$ cat config.mk
export PLATFORM = asap7
export DESIGN_NAME = ctr_sequencer_flat
export DESIGN_NICKNAME = d
export VERILOG_FILES = /design/src/rtl/ctr_seq_pkg.sv /design/src/rtl/ctr_seq_if.sv /design/src/rtl/ctr_prescaler.sv /design/src/rtl/ctr_sequencer.sv /design/src/flat_wrapper.sv
export SDC_FILE = /design/constraint.sdc
export NUM_CORES = 1
export LEC_CHECK = 0
export BUFFER_PORTS_ARGS = -buffer_cell BUFx2_ASAP7_75t_R
export CORE_MARGIN = 1
export CORE_UTILIZATION = 60
export CORNER = WC
export DETAILED_ROUTE_END_ITERATION = 8
export PLACE_DENSITY = 0.93
export SYNTH_ARGS = -nofsm -noshare
export SYNTH_HDL_FRONTEND = slang
export SYNTH_HIERARCHICAL = 1
export SYNTH_MINIMUM_KEEP_SIZE = 0
export SYNTH_SLANG_ARGS = --single-unit
$ cat constraint.sdc
# times in ps, capacitances in fF
create_clock -name clk -period 1715 [get_ports clk]
set_input_delay 257.25 -clock clk [delete_from_list [all_inputs] [get_ports clk]]
set_output_delay 257.25 -clock clk [all_outputs]
set_load 2 [all_outputs]
$ cat src/rtl/ctr_seq_pkg.sv
// Shared types and defaults for the LED counter control sequencer.
package ctr_seq_pkg;

  localparam int CTR_W_DEF   = 32;
  localparam int PRESC_W_DEF = 16;
  localparam int OUT_W_DEF   = 22;

  typedef enum logic [1:0] {
    ST_IDLE  = 2'd0,
    ST_RUN   = 2'd1,
    ST_PAUSE = 2'd2,
    ST_DONE  = 2'd3
  } state_t;

  typedef enum logic [1:0] {
    OP_START = 2'd0,
    OP_STOP  = 2'd1,
    OP_CLEAR = 2'd2,
    OP_LOAD  = 2'd3
  } op_t;

  // STOP and CLEAR take precedence over a prescaler tick in the same cycle.
  function automatic logic op_blocks_tick(op_t op);
    return (op == OP_STOP) || (op == OP_CLEAR);
  endfunction

endpackage

$ cat src/rtl/ctr_seq_if.sv
// Command port of the sequencer. A command transfers on any rising clk edge
// where cmd_valid && cmd_ready; the slave drops cmd_ready for one cycle after.
interface ctr_seq_if #(
  parameter int CTR_W = 32
);
  logic             cmd_valid;
  logic             cmd_ready;
  logic [1:0]       cmd_op;
  logic [CTR_W-1:0] cmd_data;

  modport master (output cmd_valid, output cmd_op, output cmd_data, input cmd_ready);
  modport slave  (input cmd_valid, input cmd_op, input cmd_data, output cmd_ready);
endinterface

$ cat src/rtl/ctr_prescaler.sv
// Enable-gated prescaler: emits a tick every presc_div+1 enabled cycles.
module ctr_prescaler #(
  parameter int PRESC_W = 16
) (
  input  logic               clk,
  input  logic               rst_n,
  input  logic               en,
  input  logic               clr,
  input  logic [PRESC_W-1:0] presc_div,
  output logic               tick,
  output logic [PRESC_W-1:0] presc_cnt
);

  assign tick = en && (presc_cnt == presc_div);

  always_ff @(posedge clk or negedge rst_n) begin
    if (!rst_n) begin
      presc_cnt <= '0;
    end else if (clr || tick) begin
      presc_cnt <= '0;
    end else if (en) begin
      presc_cnt <= presc_cnt + PRESC_W'(1);
    end
  end

endmodule

$ cat src/rtl/ctr_sequencer.sv
// Command-driven counter sequencer: FSM, counter, limit compare and
// registered status outputs feeding the LED bank.
module ctr_sequencer
  import ctr_seq_pkg::*;
#(
  parameter int CTR_W   = CTR_W_DEF,
  parameter int PRESC_W = PRESC_W_DEF,
  parameter int OUT_W   = OUT_W_DEF
) (
  input  logic               clk,
  input  logic               rst_n,
  ctr_seq_if.slave           cmd,
  input  logic               mode_periodic,
  input  logic [PRESC_W-1:0] presc_div,
  input  logic               ext_en,
  output logic [CTR_W-1:0]   count,
  output logic [OUT_W-1:0]   led_out,
  output logic [1:0]         state,
  output logic               done,
  output logic               cmd_err
);

  state_t             state_q, state_d;
  logic [CTR_W-1:0]   count_d;
  logic [CTR_W-1:0]   limit_q, limit_d;
  logic               done_d, err_d;
  logic               cmd_acc;
  op_t                op;
  logic               presc_en, presc_clr, tick;
  logic [PRESC_W-1:0] presc_cnt;

  assign cmd_acc = cmd.cmd_valid && cmd.cmd_ready;
  assign op      = op_t'(cmd.cmd_op);

  assign presc_en  = (state_q == ST_RUN) && ext_en && !(cmd_acc && op_blocks_tick(op));
  assign presc_clr = cmd_acc && ((op == OP_CLEAR) || (op == OP_START && state_q == ST_DONE));

  ctr_prescaler #(.PRESC_W(PRESC_W)) u_presc (
    .clk       (clk),
    .rst_n     (rst_n),
    .en        (presc_en),
    .clr       (presc_clr),
    .presc_div (presc_div),
    .tick      (tick),
    .presc_cnt (presc_cnt)
  );

  always_comb begin
    state_d = state_q;
    count_d = count;
    limit_d = limit_q;
    done_d  = 1'b0;
    err_d   = 1'b0;

    if (cmd_acc) begin
      case (op)
        OP_START: begin
          if (state_q == ST_DONE) begin
            count_d = '0;
            state_d = ST_RUN;
          end else if (state_q != ST_RUN) begin
            state_d = ST_RUN;
          end
        end
        OP_STOP: begin
          if (state_q == ST_RUN) state_d = ST_PAUSE;
        end
        OP_CLEAR: begin
          count_d = '0;
          state_d = ST_IDLE;
        end
        OP_LOAD: begin
          if (state_q == ST_RUN) err_d = 1'b1;
          else                   limit_d = cmd.cmd_data;
        end
        default: ;
      endcase
    end

    // tick is already suppressed by STOP/CLEAR and only fires in RUN.
    if (tick) begin
      if (count == limit_q) begin
        done_d = 1'b1;
        if (mode_periodic) count_d = '0;
        else               state_d = ST_DONE;
      end else begin
        count_d = count + CTR_W'(1);
      end
    end
  end

  always_ff @(posedge clk or negedge rst_n) begin
    if (!rst_n) begin
      state_q       <= ST_IDLE;
      count         <= '0;
      limit_q       <= '1;
      done          <= 1'b0;
      cmd_err       <= 1'b0;
      cmd.cmd_ready <= 1'b1;
    end else begin
      state_q       <= state_d;
      count         <= count_d;
      limit_q       <= limit_d;
      done          <= done_d;
      cmd_err       <= err_d;
      cmd.cmd_ready <= !cmd_acc;
    end
  end

  assign state   = state_q;
  assign led_out = count[OUT_W-1:0];

endmodule

$ cat src/flat_wrapper.sv
// flat-port wrapper written by rule: the top's interface ports become plain ports
module ctr_sequencer_flat import ctr_seq_pkg::*;
#(
  parameter int CTR_W   = CTR_W_DEF,
  parameter int PRESC_W = PRESC_W_DEF,
  parameter int OUT_W   = OUT_W_DEF
)
  (clk, rst_n, mode_periodic, presc_div, ext_en, count, led_out, state, done, cmd_err, cmd_cmd_valid, cmd_cmd_op, cmd_cmd_data, cmd_cmd_ready);
  ctr_seq_if #(.CTR_W(CTR_W)) cmd_i ();
  input  logic clk;
  input  logic rst_n;
  input  logic mode_periodic;
  input  logic [PRESC_W-1:0] presc_div;
  input  logic ext_en;
  output logic [CTR_W-1:0] count;
  output logic [OUT_W-1:0] led_out;
  output logic [1:0] state;
  output logic done;
  output logic cmd_err;
  input wire logic [$bits(cmd_i.cmd_valid)-1:0] cmd_cmd_valid;
  input wire logic [$bits(cmd_i.cmd_op)-1:0] cmd_cmd_op;
  input wire logic [$bits(cmd_i.cmd_data)-1:0] cmd_cmd_data;
  output wire logic [$bits(cmd_i.cmd_ready)-1:0] cmd_cmd_ready;
  assign cmd_i.cmd_valid = cmd_cmd_valid;
  assign cmd_i.cmd_op = cmd_cmd_op;
  assign cmd_i.cmd_data = cmd_cmd_data;
  assign cmd_cmd_ready = cmd_i.cmd_ready;
  ctr_sequencer #(.CTR_W(CTR_W), .PRESC_W(PRESC_W), .OUT_W(OUT_W)) u_core (.clk(clk), .rst_n(rst_n), .cmd(cmd_i), .mode_periodic(mode_periodic), .presc_div(presc_div), .ext_en(ext_en), .count(count), .led_out(led_out), .state(state), .done(done), .cmd_err(cmd_err));
endmodule
After elaboration in Yosys (flattened, before gate mapping) --
Index checks and enable logic that the tools add are counted.
Storage, ports and cells: register bits after elaboration 85
Operators by class: add/subtract/negate cells 2, eq/ne operators 8, multiplexer cells 21, bitwise logic cells 1, reduce and logical (&&, ||, !) cells 15
Operators by type and width (count):
- 2-to-1 mux 32 bit | 5
- one-hot mux 32 bit (2 select lines) | 1
- adder 32 x 1 -> 32 bit, second input constant | 1
- == test 32 bit | 1
- 2-to-1 mux 16 bit | 2
- adder 16 x 1 -> 16 bit, second input constant | 1
- == test 16 bit | 1
- 2-to-1 mux 2 bit | 7
- logical AND 1 bit | 7
- == test 2 bit, second input constant | 3
- one-hot mux 2 bit (3 select lines) | 1
- 2-to-1 mux 1 bit | 5
- == test 2 x 1 -> 1 bit, second input constant | 2
- logical OR 1 bit | 3
- AND reduction 3 bit | 1
- zero test 1 bit | 2
- zero test 2 bit | 1
- inequality test 2 x 1 -> 1 bit, second input constant | 1
- nonzero test 2 bit | 1
- NOT 1 bit | 1

Longest topological paths before layout --
Gate-level depths: netlist (run 1).
depth in word-level cells 8, gate-level depth with buffers 12

By module --
Netlist (run 1), hierarchy kept.
By module, submodules not included:
- ctr_sequencer | times used 1, cells each 463, area an instance 64.546 um^2, seq. area each 26.157 um^2
- ctr_prescaler | times used 1, cells each 113, area an instance 16.315 um^2, seq. area each 6.065 um^2

Worst setup path after synthesis (run 1) --
OpenSTA, ideal clock, no wires.
path type input port to flip-flop, from in cmd_cmd_valid, to reg u_core.u_presc.presc_cnt[12], library setup time 33.2 ps, arrival 684.7 ps, required time 1681.8 ps, path slack 997.1 ps, stages on the path 10, path through INVx1 OR3x1 NOR2x1 BUFx2 NOR2x1 OR3x1 BUFx3 OR5x1 XNOR2x1 AND2x4
RTL lines:
- start, declared | line flat_wrapper.sv:20 | input wire logic [$bits(cmd_i.cmd_valid)-1:0] cmd_cmd_valid;
- logical AND 1 bit * | line ctr_sequencer.sv:32 | assign cmd_acc = cmd.cmd_valid && cmd.cmd_ready;
- logical AND 1 bit * | line ctr_sequencer.sv:36 | assign presc_clr = cmd_acc && ((op == OP_CLEAR) || (op == OP_START && state_q == ST_DONE));
- named net u_core.presc_clr | line ctr_sequencer.sv:29 | logic presc_en, presc_clr, tick;
- logical OR 1 bit * | line ctr_prescaler.sv:19 | end else if (clr || tick) begin
- 2-to-1 mux 16 bit / nonzero test 2 bit (equally long branches)
- end signal, assigned | line ctr_prescaler.sv:22 | presc_cnt <= presc_cnt + PRESC_W'(1);
- end, declared | line ctr_prescaler.sv:11 | output logic [PRESC_W-1:0] presc_cnt
Mark *: on every way through the listed nets, which the timed path passes. The rest lies on a longest branch. A chain may end at the register's enable or synchronous reset.

Worst setup path in the final report (run 1) --
from in presc_div[15], to reg u_core.count[6]
On the way: longest elaborated chain between the ends 3
RTL lines:
- start, declared | line flat_wrapper.sv:13 | input logic [PRESC_W-1:0] presc_div;
- == test 16 bit | line ctr_prescaler.sv:14 | assign tick = en && (presc_cnt == presc_div);
- logical AND 1 bit | line ctr_prescaler.sv:14
- named net u_core.tick | line ctr_sequencer.sv:29
- 2-to-1 mux 32 bit | line ctr_sequencer.sv:81 | if (tick) begin
- named net u_core.count_d[6] | line ctr_sequencer.sv:24 | logic [CTR_W-1:0] count_d;
- end signal, assigned | line ctr_sequencer.sv:102 | count <= count_d;
- end, declared | line ctr_sequencer.sv:16 | output logic [CTR_W-1:0] count,
The timed path passes the listed nets, and every way through them passes these cells.

==> qor.csv, run 1 <==
stage,metric,value,unit
outcome,status,finished clean,
clock_network,Post-CTS Setup Inserts,0,
clock_network,Num Clock Sinks,85,
drt,First DRT Iteration DRCs,134,
timing,hold slack,107.3,ps
clock_network,post_cts resized,0,
finish,most frequent cells in the layout,"114 x BUFx2, 85 x DFFASRHQNx1, 85 x TIEHIx1",
drt,final wirelength,1.684,mm
clock_network,CTS tree,done,
worst_setup_path,crit end category,flop,
timing,endpoints failing setup,0,
timing,skew final,6.121,ps
pwr,Comb power frac,31.7,%
timing,Final min period,767.2,ps
worst_setup_path,startpoint type of the worst setup path,input pin,
worst_setup_path,Critical Path Sink,u_core/count[6]$_DFF_PN0_,
timing,Slew @ Worst Pin,311.3,ps
drt,drt via density,7.368,
logic_synthesis,Post-Syn Area,80.51,µm²
pwr,Net Switching,0.03888,mW
worst_hold_path,HP Class,reg2reg,
pwr,sequential share of power,43.3,%
pwr,Clock power frac,25.0,%
drt,Vias,5887,
worst_setup_path,critical path class,in2reg,
place,gp weighted congestion,0.5920,
floorplan,Die Wd,13.58,µm
finish,Layout area overhead,14.09,%
finish,# diodes,0,
timing,crit share post-route,44.73,%
drt,DRC violations left,0,
logic_synthesis,synthesized netlist cell count,568,
timing,Slew Limit Headroom,2.708,%
grt,vias in the first global route,5548,
drt,post-route ant nets,0,
pwr,Power Dens Cells,1304,mW/mm²
timing,Final Hold Fails,0,
timing,unrepaired setup endpoints after global routing,false,
worst_setup_path,critical-path cell list,"BUFx2, XNOR2x2, OR4x1, OR5x1, NOR2x1, INVx1, AO31x2, OA211x2, OA22x2",
worst_setup_path,Worst Reg-to-Reg Cells,8,
logic_synthesis,yosys warns,34,
worst_setup_path,crit-path max FO,17,
pwr,total power,0.1198,mW
floorplan,# IOs,114,
timing,pins over their slew limit,0,
floorplan,core area,131.0,µm²
pwr,Lkg Pwr,982.4,nW
finish,Filler cells,576,
worst_setup_path,Setup crit start,presc_div[15],
worst_setup_path,RR Endpoint,u_core/count[6]$_DFF_PN0_,
worst_setup_path,reg2reg start,u_core/u_presc/presc_cnt[7]$_DFFE_PN0P_,
floorplan,Die Area,184.5,µm²
drt,WL M2,517,µm
grt,GR Overflow Total,0,
drt,WL M3,804,µm
floorplan,Starting Density,61.44,%
worst_setup_path,Required @ worst endpoint,1803,ps
finish,"commonest non-fill, non-tap cell in the layout",BUFx2,
pwr,Peak VDD IR,0.7261,mV
grt,gr usage total,11.49,%
clock_network,clock tree buffer depth,2,
finish,share of layout cells above drive strength 1,35.38,%
floorplan,chip height,13.58,µm
drt,M4 WL,259,µm
logic_synthesis,syn avg cell area,0.1417,µm²
timing,Fmax,1.304,GHz
timing,Setup TNS,0,ps
drt,drt pass-1 iters,4,
worst_setup_path,max incr delay on CP,110,ps
clock_network,"Clk Latency, worst-skew pair",95,ps
worst_setup_path,crit path DAT,855,ps
grt,global-route wire length before repair,2.688,mm
drt,routed length per instance,2.108,µm
pwr,sw frac,32.45,%
finish,NumNets Final,765,
floorplan,Site Rows,42,
worst_setup_path,CP max-delay cell,INVx1,
place,Post-DP HPWL,1.306,mm
pwr,Pint,0.07995,mW
run,Max Cap Violations,0,
clock_network,CTS hold repair buffers,0,
clock_network,clock tree root driver cell,BUFx4,
clock_network,CTS H-tree depth,3,
place,Port Buf Inserts,113,
clock_network,Inserted Clock Buffers,9,
clock_network,Worst-path clk slew,39,ps
grt,largest net degree at the start of global routing,61,
worst_setup_path,R2R Setup Slk,1002,ps
[registers in the layout (all words and copies together) (netlist names)]
signal                    flops
u_core/done                   1
u_core/cmd.cmd_ready          1
u_core/u_presc/presc_cnt     16
u_core/cmd_err                1
u_core/count                 32
u_core/limit_q               32
u_core/state                  2
[per-stage QoR]
step / setup slack, ps / utilization [%] / instances / instance area (µm²)
2_1_floorplan: 997.2 / - / 651 / 84.14
3_3_place_gp: 861.2 / 68.68 / 783 / 90.00
3_5_place_dp: 850.4 / 68.68 / 783 / 90.00
4_1_cts: 953.3 / 70.09 / 799 / 91.85
5_1_grt: 937.2 / 70.09 / 799 / 91.85
6_report: 947.8 / 70.09 / 799 / 91.85
[worst min-delay path by stage]
stage / from / to / slack, ps / depth (start not counted)
2_1_floorplan: u_core/limit_q[31]$_DFFE_PN1P_ / u_core/limit_q[31]$_DFFE_PN1P_ / 104 / 2
3_3_place_gp: u_core/limit_q[31]$_DFFE_PN1P_ / u_core/limit_q[31]$_DFFE_PN1P_ / 108 / 2
3_5_place_dp: u_core/limit_q[31]$_DFFE_PN1P_ / u_core/limit_q[31]$_DFFE_PN1P_ / 108 / 2
4_1_cts: u_core/limit_q[31]$_DFFE_PN1P_ / u_core/limit_q[31]$_DFFE_PN1P_ / 107 / 2
5_1_grt: u_core/limit_q[31]$_DFFE_PN1P_ / u_core/limit_q[31]$_DFFE_PN1P_ / 109 / 2
6_report: u_core/limit_q[31]$_DFFE_PN1P_ / u_core/limit_q[31]$_DFFE_PN1P_ / 107 / 2
[cell type report]
cell class	count	area, µm²	area share, %
multi-input cells	361	40.88	44.51
flip-flops and latches	85	32.22	35.08
repair buffers	115	8.413	9.159
tie cells	85	3.718	4.048
well taps	84	2.449	2.667
inverters	53	2.318	2.524
clock buffers	12	1.531	1.667
clock inverters	4	0.3208	0.3492
[per-layer routing]
layer / GRT usage, % / vias up / share of wire, %
M7: 0 / - / 0
M6: 0 / 0 / 0
M5: 5.512 / 0 / 6.1
M4: 3.845 / 99 / 15
M3: 22.37 / 612 / 48
M2: 25.05 / 3111 / 31
M1: - / 2065 / -
[worst max-delay path, delay by kind of cell]
kind | cells | cell delay, ps
compound gates | 3 | 157
xor+xnor | 1 | 52
buf+inv | 2 | 131
simple gates | 3 | 252
[power by group through the flow]
| stage | combinational, mW | sequential (mW) | clock (mW) |
|---|---|---|---|
| 2_1_floorplan | 0.0328 | 0.0503 | 0 |
| 3_3_place_gp | 0.0365 | 0.0523 | 0 |
| 3_5_place_dp | 0.0374 | 0.0526 | 0 |
| 4_1_cts | 0.0377 | 0.0517 | 0.0299 |
| 5_1_grt | 0.0396 | 0.0523 | 0.0314 |
| 6_report | 0.0380 | 0.0519 | 0.0300 |
(Power assumes the default switching activity.)
==> run 2, diff against run 1 <==
--- a/config.mk
+++ b/config.mk
@@ -7,10 +7,10 @@
 export LEC_CHECK = 0
 export BUFFER_PORTS_ARGS = -buffer_cell BUFx2_ASAP7_75t_R
 export CORE_MARGIN = 1
-export CORE_UTILIZATION = 60
+export CORE_UTILIZATION = 52
 export CORNER = WC
 export DETAILED_ROUTE_END_ITERATION = 8
-export PLACE_DENSITY = 0.93
+export PLACE_DENSITY = 0.86
 export SYNTH_ARGS = -nofsm -noshare
 export SYNTH_HDL_FRONTEND = slang
 export SYNTH_HIERARCHICAL = 1
==> constraint.sdc (replaced) <==
# times in ps, capacitances in fF
create_clock -name clk -period 680 [get_ports clk]
set_input_delay 102 -clock clk [delete_from_list [all_inputs] [get_ports clk]]
set_output_delay 102 -clock clk [all_outputs]
set_load 2 [all_outputs]
==> run 2 against run 1 <==
Via count is 0.54% lower. Non-clock buffer count up 13. Power grew to 2.5 times the previous value. Clock power increased by 150%. Sequential power rose to 2.5 times the previous value. Sequential share of layout area fell by 0.45 points. Combinational power rose by 150%. Clock skew increased by 1.6 ps. Global-route usage decreased by 1.5 points. First-iteration DRC count increased by 61%. Register-to-register slack got worse by 930 ps. Core utilization decreased by 8.2 points. Critical endpoint is now u_core/count[18]$_DFF_PN0_. Largest power group unchanged.
==> qor.csv, run 2 (synthesis gave the netlist of run 1 again) <==
stage,metric,value,unit,change
drt,DRC violations left,0,,unchanged
drt,WL M2,589,µm,was 517 µm
drt,post-route ant nets,0,,unchanged
floorplan,Die Area,208.6,µm²,was 184.5 µm²
finish,# diodes,0,,unchanged
worst_setup_path,R2R Setup Slk,72,ps,was 1002 ps
worst_hold_path,Worst Hold End,u_core/limit_q[2]$_DFFE_PN1P_,,was u_core/limit_q[31]$_DFFE_PN1P_
timing,Final min period,608.1,ps,
floorplan,Site Rows,45,,was 42
finish,NumNets Final,778,,was 765
finish,Final Core Density,61.92,%,was 70.09%
finish,Filler cells,717,,was 576
worst_setup_path,crit path DAT,672,ps,was 855 ps
grt,GR Overflow Total,0,,unchanged
clock_network,post_cts resized,0,,unchanged
worst_setup_path,Required @ worst endpoint,744,ps,was 1803 ps
timing,Final Hold Fails,0,,unchanged
clock_network,Post-CTS Setup Inserts,0,,unchanged
clock_network,CTS tree,done,,unchanged
worst_setup_path,RR Endpoint,u_core/count[18]$_DFF_PN0_,,was u_core/count[6]$_DFF_PN0_
grt,global-route wire length before repair,2.668,mm,was 2.688 mm
place,gp weighted congestion,0.6111,,was 0.5920
finish,biggest registers after layout,"u_core/count x32, u_core/limit_q x32, u_core/u_presc/presc_cnt x16",,unchanged
drt,WL M3,820,µm,was 804 µm
worst_hold_path,hold path cells,2,,unchanged
timing,endpoints failing setup,0,,unchanged
place,Post-DP HPWL,1.343,mm,was 1.306 mm
timing,pins over their slew limit,0,,unchanged
worst_setup_path,crit-path max FO,21,,was 17
clock_network,"Clk Latency, worst-skew pair",97,ps,was 95 ps
pwr,Peak VDD IR,1.219,mV,was 0.7261 mV
outcome,status,finished clean,,unchanged
floorplan,Die Wd,14.44,µm,was 13.58 µm
pwr,Lkg Pwr,1007,nW,was 982.4 nW
worst_hold_path,Hold Path Origin,cmd_cmd_data[2],,was u_core/limit_q[31]$_DFFE_PN1P_
clock_network,clock tree buffer depth,2,,unchanged
clock_network,Inserted Clock Buffers,9,,unchanged
floorplan,core area,150.2,µm²,was 131.0 µm²
floorplan,Starting Density,53.59,%,was 61.44%
drt,First DRT Iteration DRCs,216,,was 134
worst_setup_path,critical path class,reg2reg,,was in2reg
floorplan,# IOs,114,,unchanged
timing,Slew @ Worst Pin,235.6,ps,was 311.3 ps
timing,hold slack,30.32,ps,was 107.3 ps
finish,share of layout cells above drive strength 1,36.54,%,was 35.38%
place,Port Buf Inserts,113,,unchanged
drt,final wirelength,1.724,mm,was 1.684 mm
timing,skew final,7.723,ps,was 6.121 ps
worst_setup_path,reg2reg start,u_core/count[17]$_DFF_PN0_,,was u_core/u_presc/presc_cnt[7]$_DFFE_PN0P_
grt,vias in the first global route,5398,,"was 5,548"
clock_network,CTS H-tree depth,3,,unchanged
worst_setup_path,Worst Reg-to-Reg Cells,6,,was 8
worst_hold_path,HP Class,in2reg,,was reg2reg
pwr,total power,0.2999,mW,was 0.1198 mW
drt,drt via density,7.158,,was 7.368
drt,Vias,5855,,"was 5,887"
floorplan,chip height,14.44,µm,was 13.58 µm
clock_network,Worst-path clk slew,40,ps,was 39 ps
timing,Slew Limit Headroom,26.37,%,was 2.708%
drt,M4 WL,223,µm,was 259 µm
grt,gr usage total,10.02,%,was 11.49%
clock_network,clock tree root driver cell,BUFx4,,unchanged
worst_setup_path,crit end category,flop,,unchanged
timing,Fmax,1.644,GHz,
clock_network,CTS hold repair buffers,0,,unchanged
timing,Setup TNS,0,ps,unchanged
grt,largest net degree at the start of global routing,55,,was 61
worst_setup_path,Setup crit start,u_core/count[17]$_DFF_PN0_,,was presc_div[15]
timing,crit share post-route,89.43,%,
finish,most frequent cells in the layout,"125 x BUFx2, 85 x DFFASRHQNx1, 85 x TIEHIx1",,"was 114 x BUFx2, 85 x DFFASRHQNx1, 85 x TIEHIx1"
worst_setup_path,startpoint type of the worst setup path,flop,,was input pin
finish,"commonest non-fill, non-tap cell in the layout",BUFx2,,unchanged
drt,routed length per instance,2.108,µm,about the same
finish,Layout area overhead,15.56,%,was 14.09%
place,dpl cell area,91.21,µm²,was 90.00 µm²
run,Max Cap Violations,0,,unchanged
finish,final instance area,93.04,µm²,was 91.85 µm²
pwr,Power Dens Cells,3224,mW/mm²,was 1304 mW/mm²
drt,drt pass-1 iters,4,,unchanged
clock_network,Num Clock Sinks,85,,unchanged
timing,unrepaired setup endpoints after global routing,false,,unchanged
## run 2: where the power goes
part,switching (mW),internal (mW),leakage [nW]
logic,0.0344,0.0596,800
clock network,0.0406,0.0335,31.4
registers,0.0239,0.107,175
## run 2: cell type report
class	instances	area, µm²	area share [%]
clock buffer	12	1.473	1.583
clock inverter	4	0.3499	0.3761
inverter	53	2.318	2.492
multi-input combinational	361	40.88	43.94
sequential	85	32.22	34.63
tap	90	2.624	2.821
tie	85	3.718	3.996
timing repair buffer	128	9.448	10.16
## run 2: worst max path at each step
stage                                       to  slack (ps)  cells past startpoint
floorplan           u_core/count[31]$_DFF_PN0_         107                      8
global placement    u_core/count[18]$_DFF_PN0_          87                      9
detailed placement   u_core/count[7]$_DFF_PN0_          76                      9
CTS                  u_core/count[7]$_DFF_PN0_          82                      6
global route        u_core/count[18]$_DFF_PN0_          61                      6
finish              u_core/count[18]$_DFF_PN0_          72                      6
## run 2: per-stage QoR
| step | instances | worst slack (ps) |
|---|---|---|
| 2_1_floorplan | 651 | 107.1 |
| 3_3_place_gp | 802 | 86.74 |
| 3_5_place_dp | 802 | 76.22 |
| 4_1_cts | 818 | 81.92 |
| 5_1_grt | 818 | 60.89 |
| 6_report | 818 | 71.88 |
## run 2: layer usage
| layer | part of all wire, % | GRT usage, % |
|---|---|---|
| M7 | 0 | 0 |
| M6 | 0 | 0 |
| M5 | 5.2 | 4.283 |
| M4 | 13 | 2.905 |
| M3 | 48 | 19.27 |
| M2 | 34 | 22.91 |
## run 2: critical path, stage by stage (launching register included)
cell         delay [ps]
DFFASRHQNx1         132
XOR2x2               55
OR4x1                57
OR4x1                75
OR4x1                72
AOI21x1             106
AO32x1               76
